==> config.mk <==
export PLATFORM = ihp-sg13g2
export DESIGN_NAME = multiply_seq_fixed_flat
export DESIGN_NICKNAME = d
export VERILOG_FILES = /design/src/rtl/multiply_seq_fixed_if.sv /design/src/rtl/multiply_seq_fixed.sv /design/src/flat_wrapper.sv
export SDC_FILE = /design/constraint.sdc
export NUM_CORES = 1
export LEC_CHECK = 0
export ABC_AREA = 1
export BUFFER_PORTS_ARGS = -buffer_cell sg13g2_buf_2
export CORE_ASPECT_RATIO = 1.1
export CORE_UTILIZATION = 25
export CTS_CLUSTER_DIAMETER = 200
export DETAILED_ROUTE_END_ITERATION = 6
export PLACE_DENSITY_LB_ADDON = 0.25
export SKIP_CTS_REPAIR_TIMING = 1
export SLEW_MARGIN = 20
export SYNTH_ARGS = -nofsm -noshare
export SYNTH_HDL_FRONTEND = slang
export SYNTH_SLANG_ARGS = --single-unit
==> constraint.sdc <==
create_clock -name clock -period 4.4 [get_ports clock]
set_input_delay 0 -clock clock [delete_from_list [all_inputs] [get_ports clock]]
set_output_delay 0 -clock clock [all_outputs]
set_load 0.02 [all_outputs]
==> src/rtl/multiply_seq_fixed_if.sv <==
// Operand/result bundle for the sequential fixed-point multiplier.
// master = upstream producer of operands, slave = the multiplier itself.
interface multiply_seq_fixed_if #(
  parameter int D_WIDTH = 32
);
  logic [D_WIDTH-1:0] multiplicand;
  logic [D_WIDTH-1:0] multiplier;
  logic               valid_in;
  logic               ready_out;
  logic [D_WIDTH-1:0] product;
  logic               overflow;
  logic               valid_out;

  modport master (
    output multiplicand,
    output multiplier,
    output valid_in,
    input  ready_out,
    input  product,
    input  overflow,
    input  valid_out
  );

  modport slave (
    input  multiplicand,
    input  multiplier,
    input  valid_in,
    output ready_out,
    output product,
    output overflow,
    output valid_out
  );
endinterface

==> src/rtl/multiply_seq_fixed.sv <==
// Sequential signed fixed-point multiplier (Q(D_WIDTH-Q_BITS).Q_BITS).
// One shift-add step per clock on operand magnitudes, then a single
// round-half-away-from-zero step and sign restoration.
// Optional build macro MULT_SATURATE_EN: clamp the product on overflow
// instead of returning the wrapped low D_WIDTH bits.
module multiply_seq_fixed #(
  parameter int Q_BITS  = 10,
  parameter int D_WIDTH = 32
) (
  input logic                  clock,
  input logic                  reset_n,
  multiply_seq_fixed_if.slave  bus
);

  localparam int CNT_W = (D_WIDTH > 1) ? $clog2(D_WIDTH) : 1;
  localparam int ACC_W = 2 * D_WIDTH;
  localparam int MAG_W = ACC_W - Q_BITS + 1;

  // Rounding constant: half an LSB of the output format.
  localparam logic [ACC_W:0]   HALF_LSB  = (ACC_W + 1)'(1) << (Q_BITS - 1);
  // Largest representable negative magnitude, 2^(D-1).
  localparam logic [MAG_W-1:0] NEG_LIMIT = MAG_W'(1) << (D_WIDTH - 1);
  localparam logic [MAG_W-1:0] POS_LIMIT = NEG_LIMIT - MAG_W'(1);

  typedef enum logic [1:0] {
    IDLE   = 2'd0,
    RUN    = 2'd1,
    FINISH = 2'd2
  } state_t;

  state_t             state_reg;
  state_t             state_next;

  logic [D_WIDTH-1:0] mcand_reg;   // |A|, consumed LSB-first
  logic [ACC_W-1:0]   mplier_reg;  // |B| << cnt, kept pre-shifted
  logic [ACC_W-1:0]   acc_reg;
  logic [CNT_W-1:0]   cnt_reg;
  logic               sign_reg;

  logic [D_WIDTH-1:0] product_reg;
  logic               overflow_reg;
  logic               valid_out_reg;

  // Operand magnitudes; -2^(D-1) maps onto 2^(D-1), which still fits unsigned.
  logic [D_WIDTH-1:0] a_raw;
  logic [D_WIDTH-1:0] b_raw;
  logic [D_WIDTH-1:0] abs_a;
  logic [D_WIDTH-1:0] abs_b;

  assign a_raw = bus.multiplicand;
  assign b_raw = bus.multiplier;
  assign abs_a = a_raw[D_WIDTH-1] ? (~a_raw) + D_WIDTH'(1) : a_raw;
  assign abs_b = b_raw[D_WIDTH-1] ? (~b_raw) + D_WIDTH'(1) : b_raw;

  logic last_iter;
  assign last_iter = (cnt_reg == CNT_W'(D_WIDTH - 1));

  // Rounding and range check on the full-precision magnitude.
  logic [ACC_W:0]     rnd_sum;
  logic [MAG_W-1:0]   mag;
  logic               mag_ovf;
  logic [D_WIDTH-1:0] mag_low;
  logic [D_WIDTH-1:0] wrapped;
  logic [D_WIDTH-1:0] result;

  assign rnd_sum = {1'b0, acc_reg} + HALF_LSB;
  assign mag     = rnd_sum[ACC_W:Q_BITS];
  assign mag_ovf = sign_reg ? (mag > NEG_LIMIT) : (mag > POS_LIMIT);
  assign mag_low = mag[D_WIDTH-1:0];
  // Negating a zero magnitude yields zero, so no negative zero can appear.
  assign wrapped = sign_reg ? (~mag_low) + D_WIDTH'(1) : mag_low;

`ifdef MULT_SATURATE_EN
  logic [D_WIDTH-1:0] sat_value;
  assign sat_value = sign_reg ? {1'b1, {(D_WIDTH-1){1'b0}}}
                              : {1'b0, {(D_WIDTH-1){1'b1}}};
  assign result    = mag_ovf ? sat_value : wrapped;
`else
  assign result    = wrapped;
`endif

  // State register.
  always_ff @(posedge clock or negedge reset_n) begin
    if (!reset_n) begin
      state_reg <= IDLE;
    end else begin
      state_reg <= state_next;
    end
  end

  // Next-state logic: accept in IDLE, D_WIDTH iterations, one rounding cycle.
  always_comb begin
    state_next = state_reg;
    case (state_reg)
      IDLE:    if (bus.valid_in) state_next = RUN;
      RUN:     if (last_iter)    state_next = FINISH;
      FINISH:  state_next = IDLE;
      default: state_next = IDLE;
    endcase
  end

  // Output decode: operands are taken only while idle.
  always_comb begin
    bus.ready_out = (state_reg == IDLE);
  end

  // Shift-add datapath: latch magnitudes on accept, one partial product per RUN cycle.
  always_ff @(posedge clock or negedge reset_n) begin
    if (!reset_n) begin
      mcand_reg  <= '0;
      mplier_reg <= '0;
      acc_reg    <= '0;
      cnt_reg    <= '0;
      sign_reg   <= 1'b0;
    end else begin
      case (state_reg)
        IDLE: begin
          if (bus.valid_in) begin
            mcand_reg  <= abs_a;
            mplier_reg <= {{D_WIDTH{1'b0}}, abs_b};
            acc_reg    <= '0;
            cnt_reg    <= '0;
            sign_reg   <= a_raw[D_WIDTH-1] ^ b_raw[D_WIDTH-1];
          end
        end
        RUN: begin
          if (mcand_reg[0]) begin
            acc_reg <= acc_reg + mplier_reg;
          end
          mcand_reg  <= mcand_reg >> 1;
          mplier_reg <= mplier_reg << 1;
          cnt_reg    <= cnt_reg + CNT_W'(1);
        end
        default: begin
        end
      endcase
    end
  end

  // Result registers: updated only in FINISH, held otherwise; valid_out is a one-cycle pulse.
  always_ff @(posedge clock or negedge reset_n) begin
    if (!reset_n) begin
      product_reg   <= '0;
      overflow_reg  <= 1'b0;
      valid_out_reg <= 1'b0;
    end else begin
      valid_out_reg <= (state_reg == FINISH);
      if (state_reg == FINISH) begin
        product_reg  <= result;
        overflow_reg <= mag_ovf;
      end
    end
  end

  assign bus.product   = product_reg;
  assign bus.overflow  = overflow_reg;
  assign bus.valid_out = valid_out_reg;

endmodule
==> src/flat_wrapper.sv <==
// flat-port wrapper written by rule: the top's interface ports become plain ports
module multiply_seq_fixed_flat 
#(
  parameter int Q_BITS  = 10,
  parameter int D_WIDTH = 32
)
  (clock, reset_n, bus_multiplicand, bus_multiplier, bus_valid_in, bus_ready_out, bus_product, bus_overflow, bus_valid_out);
  multiply_seq_fixed_if #(.D_WIDTH(D_WIDTH)) bus_i ();
  input logic clock;
  input logic reset_n;
  input wire logic [$bits(bus_i.multiplicand)-1:0] bus_multiplicand;
  input wire logic [$bits(bus_i.multiplier)-1:0] bus_multiplier;
  input wire logic [$bits(bus_i.valid_in)-1:0] bus_valid_in;
  output wire logic [$bits(bus_i.ready_out)-1:0] bus_ready_out;
  output wire logic [$bits(bus_i.product)-1:0] bus_product;
  output wire logic [$bits(bus_i.overflow)-1:0] bus_overflow;
  output wire logic [$bits(bus_i.valid_out)-1:0] bus_valid_out;
  assign bus_i.multiplicand = bus_multiplicand;
  assign bus_i.multiplier = bus_multiplier;
  assign bus_i.valid_in = bus_valid_in;
  assign bus_ready_out = bus_i.ready_out;
  assign bus_product = bus_i.product;
  assign bus_overflow = bus_i.overflow;
  assign bus_valid_out = bus_i.valid_out;
  multiply_seq_fixed #(.Q_BITS(Q_BITS), .D_WIDTH(D_WIDTH)) u_core (.clock(clock), .reset_n(reset_n), .bus(bus_i));
endmodule
==> summary.md <==
| Metric | Value |
|---|---|
| Worst path top cell family by delay | `simple AND/OR/NAND/NOR gates` |
| Final period utilization | `0.8822` |
| Sequential share of the synthesized area | `0.3821` |
| Warnings from Yosys | `1` |
| Synth Net Count | `2,183` |
| CTS buffer count | `31` |
| Avg Cell Area, Syn | `12.24 um2` |
| Metal3 wire length | `27.18 mm` |
| Root buf cell | `buf_16` |
| Die H | `372.6 um` |
| Syn Inst Count | `2,116` |
| Commonest cells post-synth | `nand2_1 (348), o21ai_1 (321), nor2_1 (278)` |
| Filler cells | `7,095` |
| Synth area leaders | `dfrbpq_1 (38%), o21ai_1 (11%), nand2_1 (9.8%)` |
| Hold Path End | `u_core.mcand_reg[5]` |
| Post-layout util | `0.2827` |
| Grt total ovfl | `0` |
| Worst-path clk slew | `0.03 ns` |
| Routed Antenna Nets | `0` |
| Seq cells post-synth | `202` |
| RR Startpoint | `u_core.acc_reg[9]` |
| Required time worst endpoint | `4.54 ns` |
| Power Density | `334.0 nW/um2` |
| Synth Flop Type | `dfrbpq_1` |
| Layout Skew | `0.007424 ns` |
| Die X | `341.9 um` |
| Unrepaired setup endpoints after global routing | `false` |
| Top cell by count, worst path | `nor2_2` |
| Footprint of the multi-input gates | `13,410 um2` |
| Final Slew Violations | `0` |
| CTS tree | `built` |
| Crit Path Category | `reg -> reg` |
| Tap cell count | `0` |
| Core area | `101,900 um2` |
| Startpoint types | `flip-flop` |
| Post-placement cell area | `26,630 um2` |
| First-pass GRT wire length | `86.79 mm` |
| Area delta synth->final | `11.18%` |
| Metal2 WL | `26.88 mm` |
| Initial core utilization | `0.2543` |
| Largest net degree at the start of global routing | `9` |
| DR pass1 iterations | `5` |
| FMAX | `0.2576 GHz` |
| Inserted Diodes | `0` |
| Reg area | `9896 um2` |
| Relative slew slack | `0.7747` |
| Hold path start | `bus_multiplicand[5]` |
| R2R depth | `33` |
| Worst Setup End Kind | `flip-flop` |
| Crit path time final | `3.882 ns` |
| Reg2reg end | `u_core.bus.overflow` |
| Initial antenna violation count | `0` |
| Status | `finished, final reports clean` |
| Die area | `127,400 um2` |
| Final nets | `2,347` |
| Fin area | `28,800 um2` |
| Most frequent cell after synthesis | `nand2_1` |
| Total Routed Length | `54.98 mm` |
| Clock Latency Late Sink | `0.26 ns` |
| Pleak | `4669 nW` |
| TNS Setup | `0 ns` |
| PortBufs | `101` |
| CP max stage cell | `dfrbpq_1` |
| Post-synth cell types | `37` |
| Metal4 routed WL | `922 um` |
| CTS H-tree lvls | `2` |
| Clk buf depth | `3` |
| Maximum Capacitance Violations | `0` |
| Post-Syn Area | `25,900 um2` |
| Core Rows | `88` |
| Final hold vios | `0` |
| Aggregate global-route resource usage | `0.05658` |
| Routability cong. | `0.5194` |
| # DRC | `0` |
| Max-fanout violation count | `0` |
| DR vias/cell | `5.877` |
| Max IR drop VDD | `5.615 mV` |
| Share of cells above drive strength 1 | `0.08110` |
| Delay of the slowest cell on the worst path | `0.23 ns` |
| Yosys top cell by area | `dfrbpq_1` |
| Starting DRT DRC Count | `466` |
| Worst-path maximum fanout | `7` |
| Hold WS | `0.01446 ns` |
| CP Buf/Inv Count | `3` |
| DR WL/cell | `24.10 um` |
| Worst Path Arrival | `4.02 ns` |
| R2R Setup Slk | `0.52 ns` |
| Min-Delay Path Depth | `4` |
| Final setup violation count | `0` |
| Yosys top cell area share | `0.3821` |
| DP HPWL | `43.77 mm` |
| Routed via count | `13,405` |
| Vias in the first global route | `13,702` |
| CTS sink count | `202` |
| Slew @ Worst Pin | `0.5650 ns` |
| IO Count | `102` |
| Hold/Removal Path Class | `in -> reg` |
-- kinds of logic after synthesis --
family                    synth area share
AOI/OAI and AO/OA                   0.1893
xor gates and xnor gates           0.06221
buffers and inverters               0.1001
DFF                                 0.3821
and+or+nand+nor                     0.2663
-- metal layers --
metal	vias up	share of wire	track usage
Metal1	7224	-	-
Metal4	0	0.017	0.0009971
Metal5	-	0	0
Metal2	6055	0.49	0.1243
Metal3	126	0.49	0.1025
-- cell usage in the layout (no fill, tap or decap), drive strengths merged --
cell,synthesis,routed
nand2,364,364
o21ai,321,321
nor2,291,291
inv,281,281
buf,126,253
dfrbpq,202,202
a21oi,196,196
xnor2,72,72
nand3,56,56
nand2b,40,40
nor2b,40,40
xor2,39,39
dlygate4sd3,0,38
nor3,34,34
nand4,8,8
nor4,8,8
nand3b,8,8
a221oi,7,7
and2,7,7
a21o,5,5
a22oi,4,4
and3,3,3
or2,2,2
or3,1,1
and4,1,1
-- report_power, final --
| part | switching, mW | internal (mW) |
|---|---|---|
| Clock | 0.594 | 1.12 |
| Sequential | 0.441 | 3.65 |
| Combinational | 2.40 | 1.41 |
-- final cells by class --
| cell class | count | share of cell area |
|---|---|---|
| Multi-Input combinational cell | 1507 | 0.4658 |
| Inverter | 281 | 0.05387 |
| Timing Repair Buffer | 257 | 0.08317 |
| Clock buffer | 34 | 0.05356 |
| Sequential cell | 202 | 0.3436 |
-- worst max path at each step --
| stage | to | slack [ns] | startpoint | depth (start not counted) |
|---|---|---|---|---|
| 3_5_place_dp | u_core.bus.overflow | 0.53 | u_core.acc_reg[9] | 33 |
| 3_3_place_gp | u_core.bus.overflow | 0.61 | u_core.acc_reg[9] | 31 |
| 5_1_grt | u_core.bus.overflow | 0.08 | u_core.acc_reg[9] | 33 |
| 6_report | u_core.bus.overflow | 0.52 | u_core.acc_reg[9] | 33 |
| 2_1_floorplan | u_core.bus.overflow | 1.10 | u_core.acc_reg[9] | 37 |
| 4_1_cts | u_core.bus.overflow | 0.51 | u_core.acc_reg[9] | 33 |
-- tightest hold or removal path, delay by kind of cell --
| kind | cells | cell delay (ns) |
|---|---|---|
| AOI/OAI and AO/OA | 3 | 0.16 |
| buffers and inverters | 1 | 0.07 |
-- through the flow --
step           std cells  setup WS, ns  power, mW
2_1_floorplan       2116         1.103      6.940
3_3_place_gp        2209        0.6082      7.894
6_report            2281        0.5181      9.618
5_1_grt             2281       0.07846      10.40
4_1_cts             2243        0.5107      9.680
3_5_place_dp        2209        0.5260      7.923
Note: power is estimated with default switching activity, not from simulation.
